===== src/rtl/branch_pc_unit_if.sv =====
// branch_pc_unit_if: groups the control, compare, branch and LUT-write
// inputs and the fetch-address/status outputs of branch_pc_unit.
// master = instruction sequencer side, slave = branch_pc_unit itself.
interface branch_pc_unit_if #(
  parameter int PC_W = 10
);
  logic            start;
  logic            stall;
  logic            halt;
  logic            cmp_we;
  logic [7:0]      cmp_rslt;
  logic            br_en;
  logic [1:0]      br_cond;
  logic [4:0]      br_idx;
  logic            lut_we;
  logic [4:0]      lut_addr;
  logic [PC_W-1:0] lut_data;
  logic [PC_W-1:0] prog_ctr;
  logic [1:0]      flags;
  logic            taken;
  logic            running;
  logic            done;

  modport master (
    output start, stall, halt, cmp_we, cmp_rslt,
    output br_en, br_cond, br_idx,
    output lut_we, lut_addr, lut_data,
    input  prog_ctr, flags, taken, running, done
  );

  modport slave (
    input  start, stall, halt, cmp_we, cmp_rslt,
    input  br_en, br_cond, br_idx,
    input  lut_we, lut_addr, lut_data,
    output prog_ctr, flags, taken, running, done
  );
endinterface


===== src/rtl/branch_pc_unit.sv =====
// branch_pc_unit: program-flow controller. Latches the ALU compare flags
// {ne, gt}, decodes branch conditions against them, and steps the fetch
// address. Jump targets come from a writable 32-entry LUT.
// Build option: define BR_RELATIVE_EN to treat LUT entries as signed
// PC-relative offsets instead of absolute target addresses.
module branch_pc_unit #(
  parameter int              PC_W       = 10,
  parameter logic [PC_W-1:0] START_ADDR = '0
) (
  input  logic             clk,
  input  logic             rst,
  branch_pc_unit_if.slave  bus
);

  typedef enum logic [1:0] {
    IDLE = 2'd0,
    RUN  = 2'd1,
    DONE = 2'd2
  } state_t;

  state_t          state_reg;
  logic [PC_W-1:0] pc_reg;
  logic [1:0]      flags_reg;
  logic            taken_reg;
  logic            running_reg;
  logic            done_reg;

  // Target LUT; cleared by reset, so it is built from flops, not block RAM.
  logic [PC_W-1:0] lut_mem [32];

  logic            cond_true;
  logic [PC_W-1:0] lut_rd;
  logic [PC_W-1:0] br_target;
  logic            unused_cmp_bits;

  // Only the two compare bits of the ALU result bus carry information.
  assign unused_cmp_bits = ^bus.cmp_rslt[7:2];

  // LUT write port: accepted in any FSM state and regardless of stall.
  always_ff @(posedge clk or posedge rst) begin
    if (rst) begin
      for (int i = 0; i < 32; i++) begin
        lut_mem[i] <= '0;
      end
    end else if (bus.lut_we) begin
      lut_mem[bus.lut_addr] <= bus.lut_data;
    end
  end

  // Combinational read: a same-cycle write to this index lands after the
  // edge, so the branch sees the previous entry.
  assign lut_rd = lut_mem[bus.br_idx];

`ifdef BR_RELATIVE_EN
  // Entry is a signed offset; wrap-around addition gives PC + offset mod 2^PC_W.
  assign br_target = pc_reg + lut_rd;
`else
  assign br_target = lut_rd;
`endif

  // Condition decode against the registered flags only (bitwise, no special
  // case for the unused 01 encoding).
  always_comb begin
    cond_true = 1'b0;
    unique case (bus.br_cond)
      2'b00: cond_true = 1'b1;
      2'b01: cond_true = ~flags_reg[1];
      2'b10: cond_true = flags_reg[1];
      2'b11: cond_true = flags_reg[0];
      default: cond_true = 1'b0;
    endcase
  end

  // Program-flow FSM with registered PC, flags and status outputs.
  always_ff @(posedge clk or posedge rst) begin
    if (rst) begin
      state_reg   <= IDLE;
      pc_reg      <= START_ADDR;
      flags_reg   <= 2'b00;
      taken_reg   <= 1'b0;
      running_reg <= 1'b0;
      done_reg    <= 1'b0;
    end else begin
      unique case (state_reg)
        IDLE: begin
          pc_reg    <= START_ADDR;
          taken_reg <= 1'b0;
          if (bus.start) begin
            state_reg   <= RUN;
            flags_reg   <= 2'b00;
            running_reg <= 1'b1;
            done_reg    <= 1'b0;
          end
        end

        RUN: begin
          // Stall freezes everything in RUN, including flag capture.
          if (!bus.stall) begin
            if (bus.cmp_we) begin
              flags_reg <= bus.cmp_rslt[1:0];
            end
            if (bus.halt) begin
              state_reg   <= DONE;
              taken_reg   <= 1'b0;
              running_reg <= 1'b0;
              done_reg    <= 1'b1;
            end else if (bus.br_en && cond_true) begin
              pc_reg    <= br_target;
              taken_reg <= 1'b1;
            end else begin
              pc_reg    <= pc_reg + 1'b1;
              taken_reg <= 1'b0;
            end
          end
        end

        DONE: begin
          if (bus.start) begin
            state_reg   <= RUN;
            pc_reg      <= START_ADDR;
            flags_reg   <= 2'b00;
            taken_reg   <= 1'b0;
            running_reg <= 1'b1;
            done_reg    <= 1'b0;
          end
        end

        default: begin
          state_reg   <= IDLE;
          pc_reg      <= START_ADDR;
          flags_reg   <= 2'b00;
          taken_reg   <= 1'b0;
          running_reg <= 1'b0;
          done_reg    <= 1'b0;
        end
      endcase
    end
  end

  assign bus.prog_ctr = pc_reg;
  assign bus.flags    = flags_reg;
  assign bus.taken    = taken_reg;
  assign bus.running  = running_reg;
  assign bus.done     = done_reg;

endmodule


===== src/flat_wrapper.sv =====
// flat-port wrapper written by rule: the top's interface ports become plain ports
module branch_pc_unit_flat 
#(
  parameter int              PC_W       = 10,
  parameter logic [PC_W-1:0] START_ADDR = '0
)
  (clk, rst, bus_start, bus_stall, bus_halt, bus_cmp_we, bus_cmp_rslt, bus_br_en, bus_br_cond, bus_br_idx, bus_lut_we, bus_lut_addr, bus_lut_data, bus_prog_ctr, bus_flags, bus_taken, bus_running, bus_done);
  branch_pc_unit_if #(.PC_W(PC_W)) bus_i ();
  input  logic clk;
  input  logic rst;
  input wire logic [$bits(bus_i.start)-1:0] bus_start;
  input wire logic [$bits(bus_i.stall)-1:0] bus_stall;
  input wire logic [$bits(bus_i.halt)-1:0] bus_halt;
  input wire logic [$bits(bus_i.cmp_we)-1:0] bus_cmp_we;
  input wire logic [$bits(bus_i.cmp_rslt)-1:0] bus_cmp_rslt;
  input wire logic [$bits(bus_i.br_en)-1:0] bus_br_en;
  input wire logic [$bits(bus_i.br_cond)-1:0] bus_br_cond;
  input wire logic [$bits(bus_i.br_idx)-1:0] bus_br_idx;
  input wire logic [$bits(bus_i.lut_we)-1:0] bus_lut_we;
  input wire logic [$bits(bus_i.lut_addr)-1:0] bus_lut_addr;
  input wire logic [$bits(bus_i.lut_data)-1:0] bus_lut_data;
  output wire logic [$bits(bus_i.prog_ctr)-1:0] bus_prog_ctr;
  output wire logic [$bits(bus_i.flags)-1:0] bus_flags;
  output wire logic [$bits(bus_i.taken)-1:0] bus_taken;
  output wire logic [$bits(bus_i.running)-1:0] bus_running;
  output wire logic [$bits(bus_i.done)-1:0] bus_done;
  assign bus_i.start = bus_start;
  assign bus_i.stall = bus_stall;
  assign bus_i.halt = bus_halt;
  assign bus_i.cmp_we = bus_cmp_we;
  assign bus_i.cmp_rslt = bus_cmp_rslt;
  assign bus_i.br_en = bus_br_en;
  assign bus_i.br_cond = bus_br_cond;
  assign bus_i.br_idx = bus_br_idx;
  assign bus_i.lut_we = bus_lut_we;
  assign bus_i.lut_addr = bus_lut_addr;
  assign bus_i.lut_data = bus_lut_data;
  assign bus_prog_ctr = bus_i.prog_ctr;
  assign bus_flags = bus_i.flags;
  assign bus_taken = bus_i.taken;
  assign bus_running = bus_i.running;
  assign bus_done = bus_i.done;
  branch_pc_unit #(.PC_W(PC_W), .START_ADDR(START_ADDR)) u_core (.clk(clk), .rst(rst), .bus(bus_i));
endmodule

===== config.mk =====
export PLATFORM = asap7
export DESIGN_NAME = branch_pc_unit_flat
export DESIGN_NICKNAME = d
export VERILOG_FILES = /design/src/rtl/branch_pc_unit_if.sv /design/src/rtl/branch_pc_unit.sv /design/src/flat_wrapper.sv
export SDC_FILE = /design/constraint.sdc
export NUM_CORES = 1
export LEC_CHECK = 0
export ABC_AREA = 1
export BUFFER_PORTS_ARGS = -buffer_cell BUFx2_ASAP7_75t_R
export CELL_PAD_IN_SITES_DETAIL_PLACEMENT = 1
export CELL_PAD_IN_SITES_GLOBAL_PLACEMENT = 1
export CORE_MARGIN = 1
export CORE_UTILIZATION = 40
export CORNER = WC
export CTS_BUF_LIST = BUFx2_ASAP7_75t_R
export CTS_CLUSTER_DIAMETER = 30
export DETAILED_ROUTE_END_ITERATION = 6
export MAX_ROUTING_LAYER = M5
export PLACE_DENSITY = 0.78
export SLEW_MARGIN = 20
export SYNTH_ARGS = -nofsm -noshare
export SYNTH_HDL_FRONTEND = slang
export SYNTH_SLANG_ARGS = --single-unit

===== constraint.sdc =====
# times in ps, capacitances in fF
create_clock -name clk -period 2400 [get_ports clk]
set_clock_uncertainty 5 [all_clocks]
set_input_delay 480 -clock clk [delete_from_list [all_inputs] [get_ports clk]]
set_output_delay 480 -clock clk [all_outputs]
set_load 1 [all_outputs]

==> results of run 1 <==
-- power by group through the flow --
stage,clock network [W],logic (W),registers (W)
after detailed placement,0,0.0000979,0.000165
after global placement,0,0.0000962,0.000164
after CTS,0.0000754,0.0000985,0.000162
after floorplan,0,0.0000858,0.000165
after global routing,0.0000811,0.000104,0.000163
final,0.0000751,0.0000992,0.000162
-- cell usage after synthesis (all sizes together) (2+ instances only) --
cell type | n | share of area (%)
DFFASRHQN | 335 | 47
INV | 171 | 2.8
XOR2 | 2 | 0.12
NAND2 | 358 | 12
AND3 | 20 | 0.64
OAI21 | 56 | 2.4
AOI211 | 12 | 0.77
OA21 | 269 | 10
AO21 | 256 | 8.2
NOR2 | 154 | 5.0
BUF | 162 | 4.6
AOI21 | 139 | 6.0
NAND3 | 5 | 0.29
AND2 | 16 | 0.51
OAI22 | 2 | 0.11
-- path summary, 6_finish.rpt --
check	to	slack (ps)	start	depth (start not counted)
worst max-delay path	u_core.bus.prog_ctr[7]	1478	bus_br_idx[0]	10
worst min-delay path	u_core.lut_mem[192]	96	u_core.lut_mem[192]	2
worst max register to register	u_core.bus.prog_ctr[0]	1932	u_core.bus.flags[1]	7
worst min register to register	u_core.lut_mem[192]	96	u_core.lut_mem[192]	2
max in group asynchronous	u_core.lut_mem[305]	1625	rst	8
min in group asynchronous	u_core.lut_mem[22]	314	rst	2
-- cells in the final DEF (no fill, tap or decap), drive strengths merged --
| cell | n |
|---|---|
| AND2 | 16 |
| AND3 | 20 |
| AND4 | 1 |
| AO21 | 256 |
| AO32 | 1 |
| AOI21 | 139 |
| AOI211 | 12 |
| BUF | 197 |
| DFFASRHQN | 335 |
| INV | 177 |
| NAND2 | 358 |
| NAND3 | 5 |
| NOR2 | 154 |
| NOR3 | 1 |
| OA21 | 269 |
| OA22 | 1 |
| OAI21 | 56 |
| OAI22 | 2 |
| OR2 | 1 |
| OR3 | 1 |
| OR4 | 1 |
| TIEHI | 335 |
| XNOR2 | 1 |
| XOR2 | 2 |
-- critical path, cell delays in order --
cell     delay, ps
BUFx8           50
INVx5           78
BUFx5          142
OA21x2          70
OAI21x1         20
AOI21x1         26
AOI21x1         27
NAND2x1         45
AOI21x1         38
OAI21x1         23
-- per-stage QoR --
stage | setup slack (ps) | util, %
finish | 1478 | 44.1
global route | 1497 | 44.1
CTS | 1515 | 43.9
detailed placement | 1336 | 43.0
global placement | 1333 | 42.9
floorplan | 278 | -
-- cell type report --
class                           instances  area, um^2  share of cell area, %
Sequential cell                       335         127                   42.7
Tie cell                              335        14.7                   4.92
Tap cell                              241        7.03                   2.36
Inverter                              171        7.81                   2.63
Timing Repair Buffer                  110        9.36                   3.15
Multi-Input combinational cell       1297         125                   42.0
Clock inverter                          6       0.365                  0.122
Clock buffer                           87        6.34                   2.13
-- per-layer routing --
metal | up-vias | global-route usage (%) | wire (um)
M1 | 6730 | - | -
M2 | 11288 | 24.9 | 2540
M3 | 1100 | 23.6 | 3690
M4 | 129 | 1.91 | 691
M5 | 0 | 1.80 | 138
M6 | 0 | - | 0
M7 | - | - | 0
-- cells by family after synthesis --
group / count (synthesis)
AOI/OAI and AO/OA: 736
and+or+nand+nor: 558
DFF: 335
buffers and inverters: 333
xor gates and xnor gates: 3
other: 1
==> flow_summary.ini, run 1 <==
[status]
status = finished, final reports clean

[setup_path]
crit_required_ps = 2527
crit_fanout = 69
crit_type = input port to register
start_kind = input port
end_kind = register
arrival_ps = 1049

[synthesis]
synth_area_per_cell_um2 = 0.139
synth_comb_area_leader = compound AO/OA/AOI/OAI gates
netlist_instances = 1966
syn_area_um2 = 272
ys.flop_type = DFFASRHQNx1
synth_seq_area_share_pct = 46.6
synthAdderAreaFrac_pct = 0
synth_compound_area_share_pct = 27.6
yosys.area_share.xor_xnor_pct = 0.177
yosys.area_share.simple_pct = 18.1
synthArstFlopShare_pct = 100
synth_cell_type_count = 33
synth_warnings = 1
ys_ff_latch = 335

[drt]
drcViolationCount = 0
wl_per_cell_um = 2.73
antenna_left = 0
vias = 19247
viasPerCell = 7.45
drt-pass1-iter-count = 4
totalWireLength_mm = 7.05
drt_iter0_drc = 467

[placement]
placed_cell_area_um2 = 290
gp_congestion = 0.625
portBuffers = 46
place_inst = 2483
hpwl_mm = 4.43

[sta]
max-slew-margin-rel_pct = 21.6
post-route-period-util_pct = 38.4
setup_viol = 0
fmax_mhz = 1080
fin_crit_ps = 922
hold_viol = 0
whs_ps = 95.7
slew_violations = 0
tns_ps = 0
tightest_slew_ps = 251
rsz0062_at_grt = false

[power_and_ir_drop]
combinationalPowerShare_pct = 29.5
power_w = 0.000336
p_switching_w = 0.000113
pwr-share-seq_pct = 48.1
powerDensity_mw_per_mm2 = 1130
swShare_pct = 33.6
ir_worst_vdd_uv = 404
intPower_w = 0.000221
leakage_nw = 2590
clockPowerShare_pct = 22.4

[floorplanning]
start_util_pct = 40.4
io_pins = 53
die_w_um = 28.1
row_count = 96
coreArea_um2 = 675
die_height_um = 28.1
die_area_um2 = 789

[clock_tree]
ctsHoldBuffers = 0
postCtsSetupBuffers = 0
path_clk_slew_ps = 36
cts_sinks = 335
htree_levels = 2
clock_latency_ps = 178
root_buffer = BUFx2
clockBufferDepth = 3
cts_resized = 0
cts_buffers = 60
cts_tree = built

[grt]
grt_pass1_wl_mm = 10.6
grtUsageTotal_pct = 14.0
grt_pass1_vias = 18278
grt_max_degree = 75
grt_overflow = 0

[cells_and_area]
finalNonFillerCells = 2582
fill_cells = 4282
largest_reg_flops = 320
final_nets = 2348
post-route-cell-area_um2 = 298
antenna_cells = 0
area_delta_synth_final_pct = 9.29
drive_gt1_share_pct = 21.7

[flow_run]
max-cap-violations = 0

[hold_path]
hold_class = register to register
No activity file was read; power rests on OpenSTA's default activity.
==> run 2: changes to the inputs <==
- clock period: 2400 -> 895 ps (I/O delays scaled with it)
==> run 2 against run 1 <==
Compared with the run above:
- non-clock buffer count rose by 17
- critical path type is now register to output port
- combinational power rose to 2.7 times the previous value
- sequential power rose to 2.7 times the previous value
- total power rose to 2.7 times the previous value
==> flow_summary.ini, run 2 (synthesized netlist as in run 1, its figures left out) <==
[cells_and_area]
layout_common_cells = NAND2x1 (358), DFFASRHQNx1 (335), TIEHIx1 (335)
area_delta_synth_final_pct = 10.7
final_common_cell = NAND2x1
antenna_cells = 0
finalNonFillerCells = 2613
multiInputGateArea_um2 = 125
final_nets = 2366
largest_reg_flops = 320
fill_cells = 4365
regArea_um2 = 127
drive_gt1_share_pct = 22.7

[placement]
hpwl_mm = 4.45
pre_cts_ws_ps = 198
gp_congestion = 0.635
portBuffers = 46
place_inst = 2495

[setup_path]
critical_path_buf_inv_count = 2
cp-startpoint = u_core.bus.done
worst_path_dominant_cell_family = flip-flops
reg2reg_from = u_core.bus.flags[1]
crit_type = register to output port
cp_cell_sequence = INVx1, BUFx2
arrival_ps = 379
end_kind = output port
start_kind = register
cpPeakStageDelay_ps = 117
crit_fanout = 5
critPathSlowestCell = DFFASRHQNx1
crit_required_ps = 711

[power_and_ir_drop]
pwr-share-seq_pct = 47.4
clockPowerShare_pct = 23.5
powerDensity_mw_per_mm2 = 3020
p_switching_w = 0.000307
swShare_pct = 33.7
combinationalPowerShare_pct = 29.1
intPower_w = 0.000601
ir_worst_vdd_uv = 1110
leakage_nw = 2670

[grt]
grt_overflow = 0
gr-usage-m3_pct = 22.2
grt_busiest_layer = M2
grt_pass1_vias = 17921
grtUsageTotal_pct = 13.6
grt_use_m4_pct = 1.88
grt_max_degree = 71
grt_pass1_wl_mm = 10.3
grt_use_m2_pct = 24.8

[drt]
drt-pass1-iter-count = 4
wl_per_cell_um = 2.65
drt_iter0_drc = 476
wl_m2_mm = 2.59
totalWireLength_mm = 6.91
vias = 19363
dr_wl_m4_um = 650
drcViolationCount = 0
viasPerCell = 7.41
m3_length_mm = 3.54
antenna_left = 0

[sta]
hold_viol = 0
slew_violations = 0
tns_ps = 0
fmax_mhz = 1780
max-slew-margin-rel_pct = 21.4
setup_viol = 0
setup_slack_ps = 332
tightest_slew_ps = 252
post-route-period-util_pct = 62.9
rsz0062_at_grt = false
fin_crit_ps = 563

[clock_tree]
cts_resized = 0
clock_latency_ps = 177
root_buffer = BUFx2
clockBufferDepth = 3
cts_tree = built
path_clk_slew_ps = 39
cts_buffers = 61
cts_sinks = 335
htree_levels = 2

[floorplanning]
coreArea_um2 = 675
die_height_um = 28.1
start_util_pct = 40.4
row_count = 96
die_w_um = 28.1
io_pins = 53
die_area_um2 = 789

[flow_run]
max-cap-violations = 0

[status]
status = finished, final reports clean

[hold_path]
hold_class = input port to register
min_from = bus_start
==> run 2: cell types whose count changed in the layout (fill, tap and decap cells not counted), moves of 2 or more <==
cell,delta
BUFx6f,+6
INVx2,+6
BUFx4f,+4
BUFx2,+10
BUFx10,+2
BUFx16f,+2
==> run 2: layer usage <==
metal,share of wire (%),vias to the layer above
M6,0,0
M2,37,11366
M7,0,-
M1,-,6779
M5,1.8,0
M4,9.4,112
M3,51,1106
==> run 2: worst paths after layout <==
path                                          end  slack (ps)  cells after the start
hold / removal                u_core.state_reg[0]          35                      2
setup reg to reg           u_core.bus.prog_ctr[8]         424                      7
hold reg to reg               u_core.lut_mem[162]          97                      2
max in group asynchronous     u_core.lut_mem[129]         588                      6
setup / recovery                         bus_done         332                      2
min in group asynchronous      u_core.lut_mem[31]          51                      3
==> run 2: repair_timing <==
item | in CTS | in global routing
setup buffers | 0 | 0
hold buffers | 0 | 1
hold endpoints to repair | 0 | 3
==> run 2: area by class of cell <==
cell class                      count  area share, %
Clock buffer                       96           2.32
Inverter                          171           2.63
Clock inverter                     11          0.222
Tap cell                          241           2.33
Sequential cell                   335           42.1
Tie cell                          335           4.86
Multi-Input combinational cell   1297           41.5
Timing Repair Buffer              127           4.05
==> run 2: worst register-to-register path, stage delays in order, from the launching register on <==
cell and delay [ps]:
DFFASRHQNx1 106, OR2x2 43, OA21x2 27, AOI21x1 83
INVx4 74, AOI21x1 53, AOI21x1 27, OAI21x1 20
==> run 2: per-stage QoR <==
stage / hold WS [ps] / utilization [%] / cell area [um^2] / total power (W)
final: 34.7 / 44.7 / 302 / 0.000911
after global routing: 8.44 / 44.7 / 302 / 0.000944
after CTS: 14.2 / 44.3 / 299 / 0.000911
after detailed placement: 97.3 / 43.2 / 291 / 0.000701
after global placement: 96.3 / 43.0 / 290 / 0.000694
after floorplan: 93.9 / - / 287 / 0.000664
==> run 2: power by group through the flow <==
stage / combinational (W) / sequential [W] / clock [W]
floorplan: 0.000227 / 0.000437 / 0
global placement: 0.000256 / 0.000439 / 0
detailed placement: 0.000261 / 0.000440 / 0
CTS: 0.000263 / 0.000432 / 0.000216
global route: 0.000278 / 0.000435 / 0.000231
finish: 0.000265 / 0.000432 / 0.000214
==> run 3: changes to the inputs <==
- PLACE_DENSITY: 0.78 -> 0.81
- clock period: 895 -> 500 ps (I/O delays scaled with it)
==> run 3 against run 2 <==
Compared with the run above:
- non-clock buffer count grew 67
- final cell count rose by 2.5%
- critical path depth up 7
- clock power rose by 77%
==> flow_summary.ini, run 3 (synthesized netlist as in run 1, its figures left out) <==
[status]
status = finished, final reports clean

[drt]
viasPerCell = 7.27
antenna_left = 0
totalWireLength_mm = 6.88
wl_per_cell_um = 2.57
drt-pass1-iter-count = 4
vias = 19472
drcViolationCount = 0
drt_iter0_drc = 327

[cells_and_area]
post-route-cell-area_um2 = 306
fill_cells = 4350
drive_gt1_share_pct = 24.9
final_common_cell = NAND2x1
antenna_cells = 0
area_delta_synth_final_pct = 12.5
utilization_pct = 45.4
final_nets = 2433
layout_common_cells = NAND2x1 (358), DFFASRHQNx1 (335), TIEHIx1 (335)
largest_reg_flops = 320

[clock_tree]
cts_tree = built
htree_levels = 2
path_clk_slew_ps = 39
cts_buffers = 61
cts_sinks = 335
clock_latency_ps = 178
root_buffer = BUFx2
clockBufferDepth = 3

[setup_path]
arrival_ps = 611
critical_path_buf_inv_count = 2
end_kind = register
crit_required_ps = 635
cpPeakStageDelay_ps = 111
start_kind = register
cp_cell_sequence = BUFx2, NOR2x1, AND3x1, INVx1, NOR2x2, XOR2x2, NOR2x1, AOI21x1, OAI21x1
crit_fanout = 4
crit_type = register to register
crit_top_cell = NOR2x1
worst_path_dominant_cell_family = simple AND/OR/NAND/NOR gates
critPathSlowestCell = DFFASRHQNx1

[placement]
portBuffers = 46
placed_cell_area_um2 = 296
pre_cts_ws_ps = 11.0
hpwl_mm = 4.52
gp_congestion = 0.653

[sta]
setup_viol = 0
hold_viol = 0
fmax_mhz = 2100
slew_violations = 0
post-route-period-util_pct = 95.1
max-slew-margin-rel_pct = 23.1
tightest_slew_ps = 246
setup_slack_ps = 24.7
fin_crit_ps = 475

[power_and_ir_drop]
power_w = 0.00164
leakage_nw = 2750
powerDensity_mw_per_mm2 = 5350
ir_worst_vdd_uv = 2170

[grt]
grt_pass1_wl_mm = 10.4
grt_pass1_vias = 18202
grt_max_degree = 71
grt_overflow = 0
grtUsageTotal_pct = 13.6

[floorplanning]
start_util_pct = 40.4
io_pins = 53
die_height_um = 28.1
coreArea_um2 = 675
row_count = 96
die_w_um = 28.1
die_area_um2 = 789

[hold_path]
hold_class = input port to asynchronous set/reset pin

[flow_run]
max-cap-violations = 0
run 3: changes by cell type in the layout (fill, tap and decap cells not counted), sizes merged:
cell,before,now
BUF,223,286
INV,182,185
run 3: metal layers:
layer | GRT usage, % | wire length, um | up-vias
M1 | - | - | 6912
M2 | 24.2 | 2410 | 11250
M3 | 22.6 | 3590 | 1176
M4 | 2.28 | 746 | 134
M5 | 1.54 | 128 | 0
M6 | - | 0 | 0
M7 | - | 0 | -
run 3: worst register-to-register path: cells and delay by family, from the launching register on:
| family | cells | stage delay [ps] |
|---|---|---|
| buf+inv | 2 | 76 |
| compound gates | 2 | 47 |
| flops | 1 | 111 |
| simple gates | 4 | 153 |
| xor+xnor | 1 | 49 |
run 3: final cells by class:
class / instances / area, um^2 / share of cell area, %
clock buffers: 92 / 6.71 / 2.19
flip-flops and latches: 335 / 127 / 41.5
well taps: 241 / 7.03 / 2.29
inverters: 171 / 8.00 / 2.61
repair buffers: 194 / 17.0 / 5.54
tie cells: 335 / 14.7 / 4.78
clock inverters: 14 / 0.831 / 0.271
multi-input cells: 1297 / 125 / 40.8
run 3: power breakdown:
group | internal, W | total (W) | leakage, nW | switching (W)
clock network | 0.000147 | 0.000378 | 97.0 | 0.000231
registers | 0.000700 | 0.000771 | 849 | 0.0000705
logic | 0.000235 | 0.000490 | 1800 | 0.000253
run 3: per-stage QoR:
step	TNS (ps)	std cells	hold WS (ps)
5_1_grt	-2.12	2679	5.62
2_1_floorplan	0	2300	93.9
3_3_place_gp	0	2532	96.0
3_5_place_dp	0	2536	96.5
6_report	0	2679	27.3
4_1_cts	0	2665	3.11
run 3: repair_timing:
item / 4_1_cts / 5_1_grt
hold buffers: 22 / 5
pin swaps: 0 / 0
setup buffers: 1 / 7
hold endpoints to repair: 49 / 16
setup endpoints to repair: 1 / 8
cloned: 0 / 0
run 3: path summary, 6_finish.rpt:
check                      cells past startpoint                     end              startpoint  slack [ps]
min reg2reg                                    2     u_core.lut_mem[193]     u_core.lut_mem[193]          96
max in group asynchronous                      5     u_core.lut_mem[285]                     rst         337
max reg2reg                                    9  u_core.bus.prog_ctr[8]  u_core.bus.prog_ctr[0]          25
min                                            5      u_core.lut_mem[15]                     rst          27
max                                            9  u_core.bus.prog_ctr[8]  u_core.bus.prog_ctr[0]          25
min in group clk                               6  u_core.bus.prog_ctr[7]               bus_br_en          29
